This run uses the ASAP7 PDK with modified .lib files. The gates' delay, capacitance and power values were changed, so the results differ from those of the original ASAP7. The other PDK files (.lef, .gds, wire RC) are unchanged.

**src/rtl/mem_pkg.sv**
```systemverilog
// rtl/mem_pkg.sv - shared constants, size codes, FSM states for the memory port arbiter
package mem_pkg;

  localparam int ADDR_W = 32;
  localparam int DATA_W = 32;

  localparam logic [1:0] SZ_1  = 2'b00;
  localparam logic [1:0] SZ_4  = 2'b01;
  localparam logic [1:0] SZ_8  = 2'b10;
  localparam logic [1:0] SZ_16 = 2'b11;

  typedef enum logic [1:0] {
    ST_IDLE  = 2'd0,
    ST_BURST = 2'd1,
    ST_DONE  = 2'd2
  } arb_state_t;

  function automatic logic [4:0] size_beats(input logic [1:0] size);
    case (size)
      SZ_1:    size_beats = 5'd1;
      SZ_4:    size_beats = 5'd4;
      SZ_8:    size_beats = 5'd8;
      default: size_beats = 5'd16;
    endcase
  endfunction

endpackage

```
**src/rtl/mem_rr_picker.sv**
```systemverilog
// rtl/mem_rr_picker.sv - two-input one-hot winner select, round-robin or fixed priority
// MEM_ARB_FIXED_PRIO_EN: port 1 always wins ties and rr_last is ignored.
module mem_rr_picker (
  input  logic [1:0] req,
  input  logic       rr_last,
  output logic [1:0] win
);

  always_comb begin
    win = req;
    if (&req) begin
`ifdef MEM_ARB_FIXED_PRIO_EN
      win = 2'b10;
`else
      win = rr_last ? 2'b01 : 2'b10;
`endif
    end
  end

endmodule

```
**src/rtl/mem_port_arbiter.sv**
```systemverilog
// rtl/mem_port_arbiter.sv - two-port arbiter and burst sequencer for the unified memory
// Tie-break policy selected in mem_rr_picker (MEM_ARB_FIXED_PRIO_EN).
module mem_port_arbiter
  import mem_pkg::*;
#(
  parameter int AW = ADDR_W,
  parameter int DW = DATA_W
) (
  input  logic          clock,
  input  logic          reset_n,
  input  logic          p0_req,
  input  logic          p0_rw,
  input  logic [AW-1:0] p0_addr,
  input  logic [1:0]    p0_size,
  input  logic [DW-1:0] p0_wdata,
  output logic          p0_gnt,
  output logic          p0_wready,
  output logic          p0_rvalid,
  output logic          p0_done,
  input  logic          p1_req,
  input  logic          p1_rw,
  input  logic [AW-1:0] p1_addr,
  input  logic [1:0]    p1_size,
  input  logic [DW-1:0] p1_wdata,
  output logic          p1_gnt,
  output logic          p1_wready,
  output logic          p1_rvalid,
  output logic          p1_done,
  output logic [DW-1:0] rd_data,
  output logic          mem_enable,
  output logic          mem_rw,
  output logic [AW-1:0] mem_address,
  output logic [1:0]    mem_access_size,
  output logic [DW-1:0] mem_data_in,
  input  logic          mem_busy,
  input  logic [DW-1:0] mem_data_out
);

  arb_state_t    state, next_state;
  logic          own_q;
  logic          rw_q;
  logic [AW-1:0] base_q;
  logic [1:0]    size_q;
  logic [3:0]    beat_q;
  logic [3:0]    last_q;
  logic          rr_last;
  logic          rvalid_q;
  logic          rvalid_own_q;
  logic [1:0]    win;
  logic [4:0]    beats_m1;
  logic          in_burst;
  logic          accept;

  mem_rr_picker u_picker (
    .req     ({p1_req, p0_req}),
    .rr_last (rr_last),
    .win     (win)
  );

  assign in_burst = (state == ST_BURST);
  assign accept   = in_burst && !mem_busy;
  assign beats_m1 = size_beats(win[1] ? p1_size : p0_size) - 5'd1;

  always_comb begin
    next_state = state;
    case (state)
      ST_IDLE:  if (p0_req || p1_req) next_state = ST_BURST;
      ST_BURST: if (accept && beat_q == last_q) next_state = ST_DONE;
      ST_DONE:  next_state = ST_IDLE;
      default:  next_state = ST_IDLE;
    endcase
  end

  always_ff @(posedge clock or negedge reset_n) begin
    if (!reset_n) begin
      state        <= ST_IDLE;
      own_q        <= 1'b0;
      rw_q         <= 1'b0;
      base_q       <= '0;
      size_q       <= 2'b00;
      beat_q       <= 4'd0;
      last_q       <= 4'd0;
      rr_last      <= 1'b1;
      rvalid_q     <= 1'b0;
      rvalid_own_q <= 1'b0;
    end else begin
      state        <= next_state;
      rvalid_q     <= accept && !rw_q;
      rvalid_own_q <= own_q;
      if (state == ST_IDLE && (p0_req || p1_req)) begin
        own_q  <= win[1];
        rw_q   <= win[1] ? p1_rw   : p0_rw;
        base_q <= win[1] ? p1_addr : p0_addr;
        size_q <= win[1] ? p1_size : p0_size;
        beat_q <= 4'd0;
        last_q <= beats_m1[3:0];
      end
      if (accept) beat_q <= beat_q + 4'd1;
      if (state == ST_DONE) rr_last <= own_q;
    end
  end

  // Ownership lasts through DONE; gnt falls on the return to IDLE.
  assign p0_gnt    = (state != ST_IDLE) && !own_q;
  assign p1_gnt    = (state != ST_IDLE) &&  own_q;
  assign p0_wready = accept && rw_q && !own_q;
  assign p1_wready = accept && rw_q &&  own_q;
  assign p0_rvalid = rvalid_q && !rvalid_own_q;
  assign p1_rvalid = rvalid_q &&  rvalid_own_q;
  assign p0_done   = (state == ST_DONE) && !own_q;
  assign p1_done   = (state == ST_DONE) &&  own_q;
  assign rd_data   = rvalid_q ? mem_data_out : '0;

  assign mem_enable      = in_burst;
  assign mem_rw          = in_burst && rw_q;
  assign mem_address     = in_burst ? base_q + {{(AW-6){1'b0}}, beat_q, 2'b00} : '0;
  assign mem_access_size = in_burst ? size_q : 2'b00;
  assign mem_data_in     = in_burst ? (own_q ? p1_wdata : p0_wdata) : '0;

endmodule

```
**config.mk**
```make
export PLATFORM = asap7
export DESIGN_NAME = mem_port_arbiter
export DESIGN_NICKNAME = d
export VERILOG_FILES = /design/src/rtl/mem_pkg.sv /design/src/rtl/mem_rr_picker.sv /design/src/rtl/mem_port_arbiter.sv
export SDC_FILE = /design/constraint.sdc
export NUM_CORES = 1
export LEC_CHECK = 0
export ABC_CLOCK_PERIOD_IN_PS = 350
export BC_NLDM_LIB_FILES = /design/modified/asap7sc7p5t_AO_RVT_FF_nldm_211120.lib /design/modified/asap7sc7p5t_INVBUF_RVT_FF_nldm_220122.lib /design/modified/asap7sc7p5t_OA_RVT_FF_nldm_211120.lib /design/modified/asap7sc7p5t_SIMPLE_RVT_FF_nldm_211120.lib /design/modified/asap7sc7p5t_SEQ_RVT_FF_nldm_220123.lib
export BUFFER_PORTS_ARGS = -buffer_cell BUFx2_ASAP7_75t_R
export CAP_MARGIN = 10
export CORE_MARGIN = 0.75
export CORE_UTILIZATION = 44
export CORNER = BC
export CTS_BUF_LIST = BUFx8_ASAP7_75t_R
export DETAILED_ROUTE_END_ITERATION = 6
export GPL_TIMING_DRIVEN = 1
export PLACE_DENSITY = 0.91
export SYNTH_ARGS = -nofsm -noshare
export SYNTH_HDL_FRONTEND = slang
export SYNTH_SLANG_ARGS = --single-unit
```
**constraint.sdc**
```tcl
# times in ps, capacitances in fF
create_clock -name clock -period 350 [get_ports clock]
set_clock_uncertainty 10 [all_clocks]
set_input_delay 70 -clock clock [delete_from_list [all_inputs] [get_ports clock]]
set_output_delay 70 -clock clock [all_outputs]
set_load 3 [all_outputs]
```
**asap7_excerpts/config.mk**
```make
# Some lines of asap7/config.mk
# The design's config.mk overrides what is set with ?=.
export DONT_USE_CELLS          = *x1p*_ASAP7* *xp*_ASAP7*
export DONT_USE_CELLS          += SDF* ICG*
export PLACE_DENSITY ?= 0.60
export MIN_ROUTING_LAYER       ?= M2
export MIN_CLK_ROUTING_LAYER   ?= M4
export MAX_ROUTING_LAYER       ?= M7
```
**asap7_excerpts/tech.lef**
```lef
# Some lines of asap7/lef/asap7_tech_1x_201209.lef
LAYER M2
  TYPE ROUTING ;
  DIRECTION HORIZONTAL ;
  WIDTH 0.018 ;
  PITCH 0.045 0.036 ;
END M2
LAYER M3
  TYPE ROUTING ;
  DIRECTION VERTICAL ;
  PITCH 0.036 ;
  WIDTH 0.018 ;
END M3
LAYER M4
  TYPE ROUTING ;
  DIRECTION HORIZONTAL ;
  PITCH 0.048 ;
  WIDTH 0.024 ;
END M4
LAYER M5
  TYPE ROUTING ;
  DIRECTION VERTICAL ;
  PITCH 0.048 ;
  WIDTH 0.024 ;
END M5
LAYER M6
  TYPE ROUTING ;
  DIRECTION HORIZONTAL ;
  PITCH 0.064 ;
  WIDTH 0.032 ;
END M6
LAYER M7
  TYPE ROUTING ;
  DIRECTION VERTICAL ;
  PITCH 0.064 ;
  WIDTH 0.032 ;
  TYPE ROUTING ;
  DIRECTION VERTICAL ;
END M7
# Some lines of asap7/lef/asap7sc7p5t_28_R_1x_220121a.lef
SITE asap7sc7p5t
  CLASS CORE ;
  SIZE 0.054 BY 0.270 ;
END asap7sc7p5t
```
**asap7_excerpts/setRC.tcl**
```tcl
# Some lines of asap7/setRC.tcl
# kohm/um and fF/um, for estimates until the routed wires are extracted.
set_layer_rc -layer M2 -resistance 4.62311E-02 -capacitance 1.84542E-01
set_layer_rc -layer M3 -resistance 3.63251E-02 -capacitance 1.53955E-01
set_layer_rc -layer M4 -resistance 2.03083E-02 -capacitance 1.89434E-01
set_layer_rc -layer M5 -resistance 1.93005E-02 -capacitance 1.71593E-01
set_layer_rc -layer M6 -resistance 1.18619E-02 -capacitance 1.76146E-01
set_layer_rc -layer M7 -resistance 1.25311E-02 -capacitance 1.47030E-01
set_wire_rc -signal -resistance 3.23151E-02 -capacitance 1.73323E-01
set_wire_rc -clock -resistance 5.13971E-02 -capacitance 1.44549E-01
```
**asap7_excerpts/modified/cells.lib**
```liberty
/* modified .lib (not the original values) */
/* Excerpt of the modified library that the flow read. It holds, for a selection of cell families,
   the type with the most total area after synthesis of the first run. Some cells of the worst setup
   path after layout of the first run are included. Some of that path's arcs have their delay table,
   with only the index points near the path's slews and loads. Of an arc's conditions, only those
   that set its delay on the path are kept. Further tables are examples, with their first few index
   points only. All files have the units and conditions of the first. Other cells, attributes and
   tables are omitted. */
/* /design/modified/asap7sc7p5t_AO_RVT_FF_nldm_211120.lib (modified) */
library (asap7sc7p5t_AO_RVT_FF_nldm_211120) {
  delay_model : table_lookup;
  capacitive_load_unit (1,ff);
  leakage_power_unit : "1pW";
  time_unit : "1ps";
  voltage_unit : "1V";
  nom_voltage : 0.77;
  lu_table_template (delay_template_7x7_x1) {
    variable_1 : input_net_transition;
    variable_2 : total_output_net_capacitance;
  }
  power_lut_template (power_template_7x7_x1) {
    variable_1 : input_transition_time;
    variable_2 : total_output_net_capacitance;
  }
  cell (AO211x2_ASAP7_75t_R) {
    area : 0.23328;
    pin (Y) {
      direction : output;
      function : "(A1 * A2) + (B) + (C)";
      timing () {
        related_pin : "A2";
        timing_sense : positive_unate;
        timing_type : combinational;
        cell_fall (delay_template_7x7_x1) {
          index_1 ("5, 10, 20, 40");
          index_2 ("5.76, 11.52, 23.04");
          values ( \
            "34.0304, 44.3841, 63.8851", \
            "35.5346, 45.9047, 65.3915", \
            "38.0157, 48.3896, 67.8741", \
            "41.7875, 52.2678, 71.8282" \
          );
        }
      }
    }
    pin (A1) {
      direction : input;
      capacitance : 1.23881;
    }
    pin (A2) {
      direction : input;
      capacitance : 1.17389;
    }
    pin (B) {
      direction : input;
      capacitance : 1.12069;
    }
    pin (C) {
      direction : input;
      capacitance : 1.17064;
    }
  }
  cell (AOI21x1_ASAP7_75t_R) {
    area : 0.11664;
    leakage_power () {
      value : 46.0518;
    }
    pin (Y) {
      direction : output;
      function : "(!A1 * !B) + (!A2 * !B)";
      internal_power () {
        related_pin : "B";
        when : "(!A1 * !A2)";
        rise_power (power_template_7x7_x1) {
          index_1 ("5, 10, 20");
          index_2 ("0.36, 0.72, 1.44");
          values ( \
            "0.542416, 0.550402, 0.558702", \
            "0.533288, 0.537718, 0.545534", \
            "0.540377, 0.541962, 0.544806" \
          );
        }
      }
    }
    pin (A1) {
      direction : input;
      capacitance : 1.53734;
    }
    pin (A2) {
      direction : input;
      capacitance : 1.35131;
    }
    pin (B) {
      direction : input;
      capacitance : 1.53961;
    }
  }
}
/* /design/modified/asap7sc7p5t_INVBUF_RVT_FF_nldm_220122.lib (modified) */
library (asap7sc7p5t_INVBUF_RVT_FF_nldm_211120) {
  lu_table_template (delay_template_7x7_x1) {
    variable_1 : input_net_transition;
    variable_2 : total_output_net_capacitance;
  }
  cell (BUFx2_ASAP7_75t_R) {
    area : 0.0729;
    leakage_power () {
      value : 44.3591;
    }
    pin (Y) {
      direction : output;
      function : "A";
    }
    pin (A) {
      direction : input;
      capacitance : 0.513567;
    }
  }
  cell (BUFx3_ASAP7_75t_R) {
    area : 0.08748;
    pin (Y) {
      direction : output;
      function : "A";
      timing () {
        related_pin : "A";
        timing_sense : positive_unate;
        timing_type : combinational;
        cell_fall (delay_template_7x7_x1) {
          index_1 ("10, 20, 40, 80");
          index_2 ("1.44, 2.88, 5.76");
          values ( \
            "13.0997, 14.6308, 17.2049", \
            "16.0298, 17.5572, 20.1362", \
            "20.3841, 22.0338, 24.7272", \
            "26.5219, 28.3086, 31.1552" \
          );
        }
      }
    }
    pin (A) {
      direction : input;
      capacitance : 0.617227;
    }
  }
  cell (INVx1_ASAP7_75t_R) {
    area : 0.04374;
    leakage_power () {
      value : 19.5697;
    }
    pin (Y) {
      direction : output;
      function : "!A";
      timing () {
        related_pin : "A";
        timing_sense : negative_unate;
        timing_type : combinational;
        cell_rise (delay_template_7x7_x1) {
          index_1 ("5, 10, 20");
          index_2 ("0.72, 1.44");
          values ( \
            "5.09658, 7.03448", \
            "6.54694, 8.68469", \
            "8.59948, 11.4391" \
          );
        }
      }
    }
    pin (A) {
      direction : input;
      capacitance : 0.574321;
    }
  }
}
/* /design/modified/asap7sc7p5t_OA_RVT_FF_nldm_211120.lib (modified) */
library (asap7sc7p5t_OA_RVT_FF_nldm_211120) {
  lu_table_template (delay_template_7x7_x1) {
    variable_1 : input_net_transition;
    variable_2 : total_output_net_capacitance;
  }
  cell (OA211x2_ASAP7_75t_R) {
    area : 0.11664;
    leakage_power () {
      value : 81.3038;
    }
    pin (Y) {
      direction : output;
      function : "(A1 * B * C) + (A2 * B * C)";
      timing () {
        related_pin : "A1";
        timing_sense : positive_unate;
        timing_type : combinational;
        cell_rise (delay_template_7x7_x1) {
          index_1 ("5, 10, 20");
          index_2 ("1.44, 2.88, 5.76");
          values ( \
            "20.327, 23.3557, 28.358", \
            "21.8176, 24.7459, 29.7722", \
            "24.6877, 27.687, 32.6945" \
          );
        }
      }
    }
    pin (A1) {
      direction : input;
      capacitance : 0.627753;
    }
    pin (A2) {
      direction : input;
      capacitance : 0.661686;
    }
    pin (B) {
      direction : input;
      capacitance : 0.50694;
    }
    pin (C) {
      direction : input;
      capacitance : 0.518823;
    }
  }
}
/* /design/modified/asap7sc7p5t_SIMPLE_RVT_FF_nldm_211120.lib (modified) */
library (asap7sc7p5t_SIMPLE_RVT_FF_nldm_250407) {
  lu_table_template (delay_template_7x7) {
    variable_1 : input_net_transition;
    variable_2 : total_output_net_capacitance;
  }
  power_lut_template (power_template_7x7) {
    variable_1 : input_transition_time;
    variable_2 : total_output_net_capacitance;
  }
  cell (AND2x2_ASAP7_75t_R) {
    area : 0.08748;
    cell_leakage_power : 63.0588;
    leakage_power () {
      value : 63.0588;
    }
    pin (Y) {
      direction : output;
      function : "(A * B)";
      internal_power () {
        related_pin : "B";
        rise_power (power_template_7x7) {
          index_1 ("5, 10, 20");
          index_2 ("1.44, 2.88, 5.76");
          values ( \
            "0.56015, 0.578855, 0.596859", \
            "0.55168, 0.56803, 0.587856", \
            "0.54102, 0.551134, 0.57237" \
          );
        }
      }
    }
    pin (A) {
      direction : input;
      capacitance : 0.475043;
    }
    pin (B) {
      direction : input;
      capacitance : 0.484689;
    }
  }
  cell (AND3x1_ASAP7_75t_R) {
    area : 0.08748;
    pin (Y) {
      direction : output;
      function : "(A * B * C)";
      timing () {
        related_pin : "B";
        timing_sense : positive_unate;
        timing_type : combinational;
        cell_fall (delay_template_7x7) {
          index_1 ("5, 10");
          index_2 ("0.72, 1.44");
          values ( \
            "17.7865, 20.9407", \
            "20.4913, 23.6529" \
          );
        }
      }
    }
    pin (A) {
      direction : input;
      capacitance : 0.54879;
    }
    pin (B) {
      direction : input;
      capacitance : 0.514455;
    }
    pin (C) {
      direction : input;
      capacitance : 0.54215;
    }
  }
  cell (FAx1_ASAP7_75t_R) {
    area : 0.20412;
    cell_leakage_power : 151.247;
    leakage_power () {
      value : 151.247;
    }
    pin (CON) {
      direction : output;
      function : "(!A * !B) + (!A * !CI) + (!B * !CI)";
      timing () {
        related_pin : "CI";
        timing_sense : negative_unate;
        timing_type : combinational;
        when : "(A * !B)";
        cell_fall (delay_template_7x7) {
          index_1 ("10, 20");
          index_2 ("0.72, 1.44, 2.88");
          values ( \
            "11.3191, 14.1073, 19.5468", \
            "13.9641, 16.8404, 22.2947" \
          );
        }
      }
    }
    pin (SN) {
      direction : output;
      function : "(A * B * !CI) + (A * !B * CI) + (!A * B * CI) + (!A * !B * !CI)";
    }
    pin (A) {
      direction : input;
      capacitance : 1.71636;
    }
    pin (B) {
      direction : input;
      capacitance : 1.88326;
    }
    pin (CI) {
      direction : input;
      capacitance : 1.38708;
    }
  }
  cell (NAND2x1_ASAP7_75t_R) {
    area : 0.08748;
    cell_leakage_power : 38.7021;
    leakage_power () {
      value : 38.7021;
    }
    pin (Y) {
      direction : output;
      function : "(!A) + (!B)";
      timing () {
        related_pin : "A";
        timing_sense : negative_unate;
        timing_type : combinational;
        cell_rise (delay_template_7x7) {
          index_1 ("5, 10, 20");
          index_2 ("0.72, 1.44");
          values ( \
            "9.53858, 12.0014", \
            "11.5546, 14.0321", \
            "15.122, 18.0698" \
          );
        }
      }
    }
    pin (A) {
      direction : input;
      capacitance : 1.2732;
    }
    pin (B) {
      direction : input;
      capacitance : 1.27505;
    }
  }
  cell (NOR2x1_ASAP7_75t_R) {
    area : 0.08748;
    cell_leakage_power : 35.7809;
    leakage_power () {
      value : 35.7809;
    }
    pin (Y) {
      direction : output;
      function : "(!A * !B)";
    }
    pin (A) {
      direction : input;
      capacitance : 0.947813;
    }
    pin (B) {
      direction : input;
      capacitance : 0.960645;
    }
  }
  cell (NOR2x2_ASAP7_75t_R) {
    area : 0.1458;
    pin (Y) {
      direction : output;
      function : "(!A * !B)";
      timing () {
        related_pin : "B";
        timing_sense : negative_unate;
        timing_type : combinational;
        cell_rise (delay_template_7x7) {
          index_1 ("10, 20, 40");
          index_2 ("1.44, 2.88");
          values ( \
            "9.79926, 12.5492", \
            "12.1274, 15.7699", \
            "15.2514, 19.9733" \
          );
        }
      }
    }
    pin (A) {
      direction : input;
      capacitance : 1.83423;
    }
    pin (B) {
      direction : input;
      capacitance : 1.93712;
    }
  }
  cell (OR3x1_ASAP7_75t_R) {
    area : 0.08748;
    cell_leakage_power : 68.4383;
    leakage_power () {
      value : 68.4383;
    }
    pin (Y) {
      direction : output;
      function : "(A) + (B) + (C)";
      timing () {
        related_pin : "C";
        timing_sense : positive_unate;
        timing_type : combinational;
        cell_fall (delay_template_7x7) {
          index_1 ("20, 40");
          index_2 ("0.72, 1.44, 2.88");
          values ( \
            "26.5789, 29.6185, 34.6881", \
            "29.6147, 32.7546, 37.9706" \
          );
        }
      }
    }
    pin (A) {
      direction : input;
      capacitance : 0.692917;
    }
    pin (B) {
      direction : input;
      capacitance : 0.649978;
    }
    pin (C) {
      direction : input;
      capacitance : 0.685044;
    }
  }
  cell (TIEHIx1_ASAP7_75t_R) {
    area : 0.04374;
    cell_leakage_power : 0.56215;
    leakage_power () {
      value : 0.56215;
    }
    pin (H) {
      direction : output;
      function : "1";
    }
  }
  cell (XOR2x2_ASAP7_75t_R) {
    area : 0.16038;
    cell_leakage_power : 74.1284;
    leakage_power () {
      value : 74.1284;
    }
    pin (Y) {
      direction : output;
      function : "(A * !B) + (!A * B)";
      timing () {
        related_pin : "A";
        timing_sense : non_unate;
        timing_type : combinational;
        cell_rise (delay_template_7x7) {
          index_1 ("5, 10");
          index_2 ("1.44, 2.88");
          values ( \
            "36.1452, 40.1905", \
            "38.4412, 42.4929" \
          );
        }
      }
    }
    pin (A) {
      direction : input;
      capacitance : 1.01574;
    }
    pin (B) {
      direction : input;
      capacitance : 1.10337;
    }
  }
}
/* /design/modified/asap7sc7p5t_SEQ_RVT_FF_nldm_220123.lib (modified) */
library (asap7sc7p5t_SEQ_RVT_FF_nldm_220123) {
  lu_table_template (delay_template_7x7) {
    variable_1 : input_net_transition;
    variable_2 : total_output_net_capacitance;
  }
  power_lut_template (passive_power_template_7x1) {
    variable_1 : input_transition_time;
  }
  cell (DFFASRHQNx1_ASAP7_75t_R) {
    area : 0.37908;
    leakage_power () {
      value : 173.511;
    }
    pin (QN) {
      direction : output;
      function : "IQN";
      timing () {
        related_pin : "CLK";
        timing_sense : non_unate;
        timing_type : rising_edge;
        cell_fall (delay_template_7x7) {
          index_1 ("10, 20");
          index_2 ("0.72, 1.44, 2.88");
          values ( \
            "42.2406, 46.5955, 53.6069", \
            "45.351, 49.699, 56.72" \
          );
        }
      }
    }
    pin (CLK) {
      direction : input;
      capacitance : 0.618877;
      internal_power () {
        when : "(!D * !RESETN * !SETN * !QN)";
        rise_power (passive_power_template_7x1) {
          index_1 ("5, 10, 20");
          values ( \
            "0.357915, 0.352736, 0.34772" \
          );
        }
      }
    }
    pin (D) {
      direction : input;
      capacitance : 0.766818;
    }
    pin (RESETN) {
      direction : input;
      capacitance : 0.987578;
    }
    pin (SETN) {
      direction : input;
      capacitance : 1.43229;
    }
    ff (IQN,IQNN) {
      clear : "!SETN";
      clocked_on : "CLK";
      next_state : "!D";
      preset : "!RESETN";
    }
  }
}
```
(results with the modified .lib)
Cells and area after synthesis of the first run, for the excerpt's cell types.
Instances and area: DFFASRHQNx1 (number 47, area of all instances 17.817 µm²); AND2x2 (number 107, area of all instances 9.360 µm²); AOI21x1 (number 39, area of all instances 4.549 µm²); OA211x2 (number 38, area of all instances 4.432 µm²); NAND2x1 (number 41, area of all instances 3.587 µm²); BUFx2 (number 39, area of all instances 2.843 µm²); INVx1 (number 51, area of all instances 2.231 µm²); AND3x1 (number 23, area of all instances 2.012 µm²); OR3x1 (number 22, area of all instances 1.925 µm²); XOR2x2 (number 10, area of all instances 1.604 µm²); NOR2x1 (number 15, area of all instances 1.312 µm²); BUFx3 (number 10, area of all instances 0.875 µm²); AO211x2 (number 1, area of all instances 0.233 µm²); FAx1 (number 1, area of all instances 0.204 µm²); TIEHIx1 (number 1, area of all instances 0.044 µm²); other types (20) (number 116, area of all instances 12.437 µm²); all cells (number 561, area of all instances 65.464 µm²).

Slew, load and delay along the final worst setup path of the first run. With extracted wires. A load is pins plus wire; the timer also models wire resistance, so a delay can differ from the table's value at that load.

Kind: reg2out. Launch clock arrival: 35.2 ps.

Arc by arc: DFFASRHQNx1 (timing arc CLK->QN, edge in and out rise->fall, input wire delay 0.0 ps, slew at the input 14.6 ps, fanout 2, load 2.85 fF, cell delay 54.7 ps, output arrival 89.9 ps); NOR2x2 (timing arc B->Y, edge in and out fall->rise, input wire delay 0.3 ps, slew at the input 30.0 ps, fanout 1, load 1.46 fF, cell delay 13.7 ps, output arrival 103.9 ps); FAx1 (timing arc CI->CON, edge in and out rise->fall, input wire delay 0.1 ps, slew at the input 17.3 ps, fanout 3, load 2.52 fF, cell delay 20.1 ps, output arrival 124.1 ps); AO21x2 (timing arc A2->Y, edge in and out fall->fall, input wire delay 0.3 ps, slew at the input 30.3 ps, fanout 2, load 1.97 fF, cell delay 35.0 ps, output arrival 159.3 ps); AO211x2 (timing arc A2->Y, edge in and out fall->fall, input wire delay 0.2 ps, slew at the input 14.3 ps, fanout 7, load 7.53 fF, cell delay 39.1 ps, output arrival 198.6 ps); BUFx3 (timing arc A->Y, edge in and out fall->fall, input wire delay 1.5 ps, slew at the input 34.9 ps, fanout 2, load 1.50 fF, cell delay 19.3 ps, output arrival 219.4 ps); OR3x1 (timing arc A->Y, edge in and out fall->fall, input wire delay 0.1 ps, slew at the input 6.6 ps, fanout 3, load 3.34 fF, cell delay 31.1 ps, output arrival 250.6 ps); OR3x1 (timing arc C->Y, edge in and out fall->fall, input wire delay 0.6 ps, slew at the input 26.3 ps, fanout 1, load 0.64 fF, cell delay 27.2 ps, output arrival 278.4 ps); AND3x1 (timing arc B->Y, edge in and out fall->fall, input wire delay 0.1 ps, slew at the input 9.8 ps, fanout 1, load 0.87 fF, cell delay 21.0 ps, output arrival 299.4 ps); BUFx3 (timing arc A->Y, edge in and out fall->fall, input wire delay 0.1 ps, slew at the input 13.9 ps, fanout 1, load 3.39 fF, cell delay 16.1 ps, output arrival 315.6 ps).

Arrival: 316.0 ps. Required time: 270.0 ps. Setup slack: -46.0 ps.

(results with the modified .lib)
==> results of run 1 <==
[per-layer routing]
| layer | GRT usage [%] | vias up | part of all wire [%] |
|---|---|---|---|
| M6 | 0 | 0 | 0 |
| M5 | 5.36 | 0 | 7.0 |
| M4 | 3.76 | 145 | 14 |
| M7 | 0 | - | 0 |
| M2 | 26.1 | 3324 | 33 |
| M3 | 22.7 | 603 | 46 |
| M1 | - | 2523 | - |
[path summary, 6_finish.rpt]
check / endpoint / slack (ps) / cells after the start
max in group asynchronous: last_q[3]$_DFFE_PN0P_ / 216 / 2
max reg2reg: base_q[7]$_DFFE_PN0P_ / 82 / 4
min in group clock: base_q[1]$_DFFE_PN0P_ / 41 / 1
min reg2reg: base_q[1]$_DFFE_PN0P_ / 41 / 1
min: base_q[13]$_DFFE_PN0P_ / 35 / 1
max: mem_address[28] / -46 / 9
[what timing repair did]
action,CTS,global route
resized for setup,50,6
hold buffers,0,0
setup buffers,24,8
setup endpoints to repair,25,28
pin swaps,41,16
[critical path: stages, from the launching register on]
cell and delay [ps]:
DFFASRHQNx1 55, NOR2x2 14, FAx1 20, AO21x2 35
AO211x2 39, BUFx3 19, OR3x1 31, OR3x1 27
AND3x1 21, BUFx3 16
[cell usage in the layout, fill, tap and decap left out, drive strengths merged, types with 18 or more instances in the layout]
master     instances
AND2             107
AND3              25
AO21              44
AOI21             39
BUF              367
DFFASRHQN         47
INV               54
NAND2             41
OA211             38
OAI21             18
OR3               23
TIEHI             47
[power groups by stage]
stage	Clock [uW]	Sequential, uW	Combinational, uW
3_3_place_gp	0	463	1940
2_1_floorplan	0	440	1500
4_1_cts	167	459	2150
5_1_grt	173	467	2250
6_report	168	462	2180
3_5_place_dp	0	466	1960
[cells by family after synthesis]
kind of cell / after synthesis / share of synthesized area [%]
XOR/XNOR: 13 / 3.18
other: 1 / 0.0668
adder cells (fa/ha/maj): 2 / 0.512
buffers and inverters: 111 / 11.3
AO/OA/AOI/OAI: 152 / 25.2
flip-flops: 47 / 27.2
AND/OR/NAND/NOR: 235 / 32.5
[area by class of cell]
type,count,area share [%]
flip-flops and latches,47,18.6
multi-input cells,402,42.6
inverters,51,2.35
tie cells,47,2.15
clock inverters,3,0.168
well taps,88,2.68
repair buffers,362,30.5
clock buffers,5,0.915
[state kept, by name, summed over array words and instances (netlist names)]
signal        count
base_q           32
beat_q            4
last_q            3
own_q             1
rr_last           1
rvalid_own_q      1
rvalid_q          1
rw_q              1
size_q            1
state             2
[per-stage QoR]
step | power (uW) | utilization (%) | setup WS [ps]
global route | 2890 | 66.3 | -55.6
CTS | 2780 | 65.9 | -43.2
floorplan | 1940 | - | -3.16
finish | 2810 | 66.3 | -46.0
detailed placement | 2420 | 62.7 | -15.8
global placement | 2410 | 62.7 | -11.5
==> impl_metrics.yaml, run 1 <==
clock_tree:
  cts_sinks: 47
  clkSlewWorstSetupHoldPaths_ps: 15
  numCtsBuffers: 5
  clockRootBuffer: "BUFx8"
  cts_max_level: 2
  clock_latency_ps: 36
  clk_path_buf_depth: 2
  cts_tree: "built"
synthesis:
  synthCells: 561
  ys_async_sr_fraction_pct: 100
  netlist.area_leader.share_pct: 27.2
  syn_area_um2: 65.5
  synth_area_per_cell_um2: 0.117
  yosysTopAreaCell: "DFFASRHQNx1"
  ys_seq_area_share_pct: 27.2
  synth_warnings: 1
  synthTopCellsByArea: "DFFASRHQNx1 (27%), AND2x2 (14%), AOI21x1 (6.9%)"
  synth_cell_type_count: 35
  synth_flop_cell: "DFFASRHQNx1"
  synth_most_common_cell: "AND2x2"
  synthTopCellsByCount: "AND2x2 (107), INVx1 (51), DFFASRHQNx1 (47)"
  yosys_register_bits: 47
routing:
  num_vias: 6595
  drc: 0
  first_pass_iters: 4
  drt_wl_total_mm: 1.84
  route.m3.wl_um: 849
  drtIter0Drc: 135
  vias_per_cell: 6.56
  wl_m2_um: 608
  dr_wl_m4_um: 255
  wl_per_cell_um: 1.83
  ant_nets: 0
pwr:
  p_leak_uw: 0.0393
  pwr_density_cell_nw_per_um2: 29400
  ir_worst_vdd_v: 0.00703
  p_int_uw: 1740
  p_seq_share_pct: 16.5
  power.share.switching_pct: 38.2
  comb_power_share_pct: 77.6
  switchingPower_uw: 1070
  power_frac_clock_pct: 6.0
sta:
  fmax_ghz: 2.53
  slew_viol_final: 0
  finalSetupViolCount: 24
  slew_headroom_pct: 55.9
  min_period_ps: 396
  setup_ws_ps: -46.0
  tightestPinTransition_ps: 141
  fin_crit_sh_pct: 113
  hold_viol: 0
  setup_tns_ps: -702
  hold_ws_ps: 35.2
  rsz0062_at_grt: "true"
critical_path:
  endpoint_kind: "primary output"
  r2r-start: "state[1]$_DFFE_PN0P_"
  crit_fanout: 7
  path_class: "reg2out"
  cp-start-kind: "flop"
  critPathArrivalTime_ps: 316
  crit_path_start: "base_q[2]$_DFFE_PN0P_"
  crit_required_ps: 270
die:
  io_pins: 279
  rows: 44
  die_h_um: 13.7
  start_util_pct: 45.4
  dieArea_um2: 188
  fp.coreArea_um2: 144
  fp.dieW_um: 13.7
grt:
  grt_use_total_pct: 11.8
  grt_pass1_wl_mm: 2.96
  overflow: 0
  grt_max_degree: 39
  grt_pass1_vias: 6177
layout:
  area_growth_syn_to_layout_pct: 46.1
  nNetsFinal: 1088
  multi_input_area_um2: 40.8
  drive_gt1_share_pct: 60.5
  final_cell_count_no_fill: 1005
  antenna_cells: 0
  post-route-cell-area_um2: 95.6
  filler_cell_count: 675
  ff_latch_area_um2: 17.8
job:
  cap_violations: 0
placed_design:
  place.port_buffers: 278
  place_hpwl_mm: 1.46
  placed_cell_area_um2: 90.5
  place_inst: 970
  gp_congestion: 0.593
run_status:
  violations: "setup timing"
  status: "finished with violations"
min_path:
  hp-class: "in2async"
(Power assumes the default switching activity.)
==> run 2, diff against run 1 <==
CORE_UTILIZATION = 43   (was 44)
PLACE_DENSITY = 0.9   (was 0.91)
SYNTH_HIERARCHICAL = 1   (was default)
SYNTH_MINIMUM_KEEP_SIZE = 0   (was default)
TNS_END_PERCENT = 1   (was default)
(results with the modified .lib)
==> impl_metrics.yaml, run 2 <==
synthesis:
  synthCells: 539
  syn_area_um2: 62.2
  synth_warnings: 33
  synth_area_per_cell_um2: 0.115
placed_design:
  placed_cell_area_um2: 87.1
  gp_congestion: 0.587
  place.port_buffers: 278
  place_hpwl_mm: 1.43
grt:
  overflow: 0
  grt_pass1_vias: 5780
  grt_pass1_wl_mm: 2.66
  grt_max_degree: 64
  grt_use_total_pct: 11.2
critical_path:
  crit_path_top_delay_cell: "DFFASRHQNx1"
  r2r_cells: 4
  crit_fanout: 5
  endpoint_kind: "primary output"
  path_class: "reg2out"
  cp-start-kind: "flop"
  critPathArrivalTime_ps: 298
  crit_chain: "NOR2x1 > FAx1 > MAJx2 > AO21x2 > OR4x1 > XOR2x2 > AND2x2 > BUFx3"
  cp_slowest_stage_delay_ps: 49
  crit_required_ps: 270
die:
  start_util_pct: 43.7
  die_h_um: 13.5
  fp.dieW_um: 13.5
  io_pins: 279
  fp.coreArea_um2: 142
  rows: 44
  dieArea_um2: 183
clock_tree:
  numCtsBuffers: 5
  clkSlewWorstSetupHoldPaths_ps: 15
  cts_sinks: 47
  clk_path_buf_depth: 2
  cts_tree: "built"
  clockRootBuffer: "BUFx8"
  cts_max_level: 2
  clock_latency_ps: 36
  hold_buffers: 0
min_path:
  hp-class: "in2async"
routing:
  ant_nets: 0
  drtIter0Drc: 132
  drc: 0
  num_vias: 6089
  drt_wl_total_mm: 1.72
  wl_per_cell_um: 1.81
  first_pass_iters: 3
  vias_per_cell: 6.38
sta:
  min_period_ps: 378
  finalSetupViolCount: 25
  tightestPinTransition_ps: 123
  setup_tns_ps: -458
  slew_headroom_pct: 61.5
  fmax_ghz: 2.65
  slew_viol_final: 0
  fin_crit_sh_pct: 108
  hold_viol: 0
  setup_ws_ps: -28.1
  rsz0062_at_grt: "true"
layout:
  nNetsFinal: 1037
  antenna_cells: 0
  drive_gt1_share_pct: 60.4
  final_cell_mix: "BUFx2 (256), AND2x2 (108), BUFx3 (59)"
  area_growth_syn_to_layout_pct: 44.1
  reg_top3: "base_q x32, beat_q x4, last_q x3"
  largest_register_ffs: 32
  post-route-cell-area_um2: 89.7
  layout_commonest_cell: "BUFx2"
  top_register: "base_q"
pwr:
  ir_worst_vdd_v: 0.00537
  pwr_density_cell_nw_per_um2: 28700
  p_leak_uw: 0.0365
  total_power_uw: 2570
job:
  cap_violations: 0
run_status:
  status: "finished with violations"
  violations: "setup timing"
[run 2: what timing repair did]
item | in CTS | in global routing
cloned | 0 | 0
pin swaps | 18 | 9
setup buffers | 3 | 1
setup endpoints to repair | 25 | 26
resized for setup | 29 | 4
[run 2: area by class of cell]
cell class              instances  area (um2)
inverters                      51        2.29
flip-flops and latches         47        17.8
fillers                       741        52.8
repair buffers                326        25.4
clock buffers                   5       0.875
well taps                      88        2.57
multi-input cells             387        38.1
clock inverters                 3       0.569
tie cells                      47        2.06
[run 2: worst paths after layout]
kind	slack, ps	to	startpoint
worst max register to register	79	base_q[7]$_DFFE_PN0P_	state[1]$_DFFE_PN0P_
worst min-delay path	33	base_q[25]$_DFFE_PN0P_	reset_n
max in group asynchronous	231	base_q[7]$_DFFE_PN0P_	reset_n
worst min register to register	41	base_q[1]$_DFFE_PN0P_	base_q[1]$_DFFE_PN0P_
min in group clock	41	base_q[1]$_DFFE_PN0P_	base_q[1]$_DFFE_PN0P_
worst max-delay path	-28	mem_address[13]	base_q[2]$_DFFE_PN0P_
[run 2: layer usage]
| layer | wire (um) | GRT usage, % |
|---|---|---|
| M3 | 797 | 22.5 |
| M7 | 0 | 0 |
| M6 | 0 | 0 |
| M4 | 265 | 3.52 |
| M2 | 541 | 24.6 |
| M5 | 120 | 4.04 |
[run 2: through the flow]
stage | setup slack (ps) | hold WS (ps) | instances | util [%]
finish | -28.1 | 33.3 | 954 | 63.0
global route | -34.9 | 35.0 | 954 | 63.0
CTS | -29.3 | 34.6 | 953 | 62.8
detailed placement | 1.75 | 40.7 | 942 | 61.1
global placement | 6.44 | 40.1 | 942 | 61.1
floorplan | 0.286 | 31.4 | 585 | -
[run 2: where the power goes]
group          switching [uW]  total [uW]  leakage, uW  internal [uW]
sequential               93.0         466      0.00513            373
combinational             813        1920       0.0308           1110
clock                    88.6         188     0.000572           99.0
total                     994        2570       0.0365           1580
[run 2: critical path: cells and delay by family (launching register included)]
kind / cells / cell delay, ps
adders and majority gates: 2 / 41
and+or+nand+nor: 3 / 80
AOI/OAI and AO/OA: 1 / 35
xor gates and xnor gates: 1 / 40
DFF: 1 / 49
buffers and inverters: 1 / 15
==> run 3, diff against run 2 <==
ABC_AREA = 1   (was default)
CORE_ASPECT_RATIO = 0.6   (was default)
CORE_UTILIZATION = 44   (was 43)
(results with the modified .lib)
==> impl_metrics.yaml, run 3 <==
run_status:
  status: "finished with violations"
  violations: "setup timing"
layout:
  final_util_pct: 63.6
  largest_register_ffs: 32
  ff_latch_area_um2: 17.8
  nNetsFinal: 1176
  layout_commonest_cell: "BUFx2"
  drive_gt1_share_pct: 43.6
  filler_cell_count: 805
  area_growth_syn_to_layout_pct: 40.6
  final_cell_mix: "BUFx2 (269), INVx1 (155), NOR2x1 (116)"
  top_register: "base_q"
  post-route-cell-area_um2: 97.0
  final_cell_count_no_fill: 1075
  reg_top3: "base_q x32, beat_q x4, last_q x3"
  multi_input_area_um2: 41.8
  antenna_cells: 0
placed_design:
  pre_cts_slack_ps: 12.9
  place_inst: 1055
  place.port_buffers: 278
  gp_congestion: 0.568
  place_hpwl_mm: 1.59
  placed_cell_area_um2: 93.8
pwr:
  total_power_uw: 2890
  p_leak_uw: 0.0334
  p_int_uw: 1650
  power.share.switching_pct: 42.7
  pwr_density_cell_nw_per_um2: 29800
  comb_power_share_pct: 77.1
  switchingPower_uw: 1230
  ir_worst_vdd_v: 0.00841
  p_seq_share_pct: 16.6
  power_frac_clock_pct: 6.3
die:
  start_util_pct: 45.2
  rows: 35
  io_pins: 279
  die_h_um: 11.2
  fp.dieW_um: 17.7
  dieArea_um2: 198
  fp.coreArea_um2: 153
routing:
  num_vias: 6754
  route.m3.wl_um: 823
  drt_wl_total_mm: 1.94
  drtIter0Drc: 151
  first_pass_iters: 3
  wl_m2_um: 684
  vias_per_cell: 6.28
  ant_nets: 0
  wl_per_cell_um: 1.81
  dr_wl_m4_um: 335
  drc: 0
sta:
  tightestPinTransition_ps: 126
  rsz0062_at_grt: "true"
  slew_viol_final: 0
  finalSetupViolCount: 22
  setup_ws_ps: -21.3
  fmax_ghz: 2.69
  fin_crit_sh_pct: 106
  slew_headroom_pct: 60.5
  hold_viol: 0
  min_period_ps: 371
clock_tree:
  hold_buffers: 0
  clock_latency_ps: 36
  clk_path_buf_depth: 2
  cts_tree: "built"
  numCtsBuffers: 5
  cts_max_level: 2
  clockRootBuffer: "BUFx8"
  clkSlewWorstSetupHoldPaths_ps: 15
  cts_sinks: 47
critical_path:
  path_class: "reg2out"
  cp-start-kind: "flop"
  crit_path_top_delay_cell: "DFFASRHQNx1"
  critPathArrivalTime_ps: 291
  endpoint_kind: "primary output"
  crit_fanout: 3
  crit_required_ps: 270
  cp_slowest_stage_delay_ps: 49
  crit_chain: "NOR2x1 > FAx1 > INVx1 > OAI21x1 > INVx1 > OAI21x1 > BUFx6f > NOR2x2 > NAND2x1 > NOR2x1 > OA21x2 > BUFx2"
min_path:
  hp-class: "in2async"
grt:
  grt_max_degree: 63
  grt_pass1_wl_mm: 2.94
  grt_pass1_vias: 6438
  overflow: 0
  grt_use_total_pct: 11.6
synthesis:
  syn_area_um2: 69.0
  synth_warnings: 33
  synthCells: 666
  synth_area_per_cell_um2: 0.104
job:
  cap_violations: 0
==> run 3: worst paths after layout <==
check	slack (ps)	from	to	depth (start not counted)
min in group clock	39	last_q[1]$_DFFE_PN0P_	last_q[1]$_DFFE_PN0P_	1
max	-21	beat_q[0]$_DFFE_PN0P_	mem_address[27]	12
max reg2reg	96	rr_last$_DFFE_PN1P_	base_q[31]$_DFFE_PN0P_	8
min	32	reset_n	base_q[23]$_DFFE_PN0P_	1
max in group asynchronous	222	reset_n	base_q[25]$_DFFE_PN0P_	2
min reg2reg	39	last_q[1]$_DFFE_PN0P_	last_q[1]$_DFFE_PN0P_	1
==> run 3: power groups by stage <==
stage,clock network (uW),registers (uW),logic (uW)
floorplan,0,461,1650
global placement,0,477,2150
detailed placement,0,479,2170
CTS,183,474,2210
global route,189,483,2310
finish,182,478,2230
==> run 3: per-stage QoR <==
step / TNS [ps] / hold slack (ps)
floorplan: 0 / 31.4
CTS: -267 / 34.9
global route: -542 / 33.8
global placement: 0 / 37.7
finish: -321 / 32.4
detailed placement: 0 / 38.2
==> run 3: per-layer routing <==
| metal | vias up | global-route usage (%) | part of all wire [%] |
|---|---|---|---|
| M7 | - | 0 | 0 |
| M6 | 0 | 0 | 0 |
| M5 | 0 | 3.39 | 5.1 |
| M4 | 157 | 5.33 | 17 |
| M3 | 593 | 20.5 | 42 |
| M2 | 3336 | 27.7 | 35 |
| M1 | 2668 | - | - |
==> run 3: repair_timing <==
item	in CTS	in global routing
gates resized for setup	11	11
pin swaps	7	9
gates cloned	0	0
setup buffers	6	6
endpoints found under the setup margin	23	25
==> run 3: area by class of cell <==
class / count / share of cell area, %
repair buffers: 325 / 25.7
clock buffers: 5 / 0.902
multi-input cells: 418 / 43.1
flip-flops and latches: 47 / 18.4
tie cells: 47 / 2.12
well taps: 70 / 2.10
clock inverters: 3 / 0.316
inverters: 160 / 7.34
==> run 3: worst max-delay path, delay by kind of cell, from the launching register on <==
kind	cells	cell delay, ps
compound gates	3	51
fa+ha+maj	1	21
buf+inv	4	55
flops	1	49
simple gates	4	78
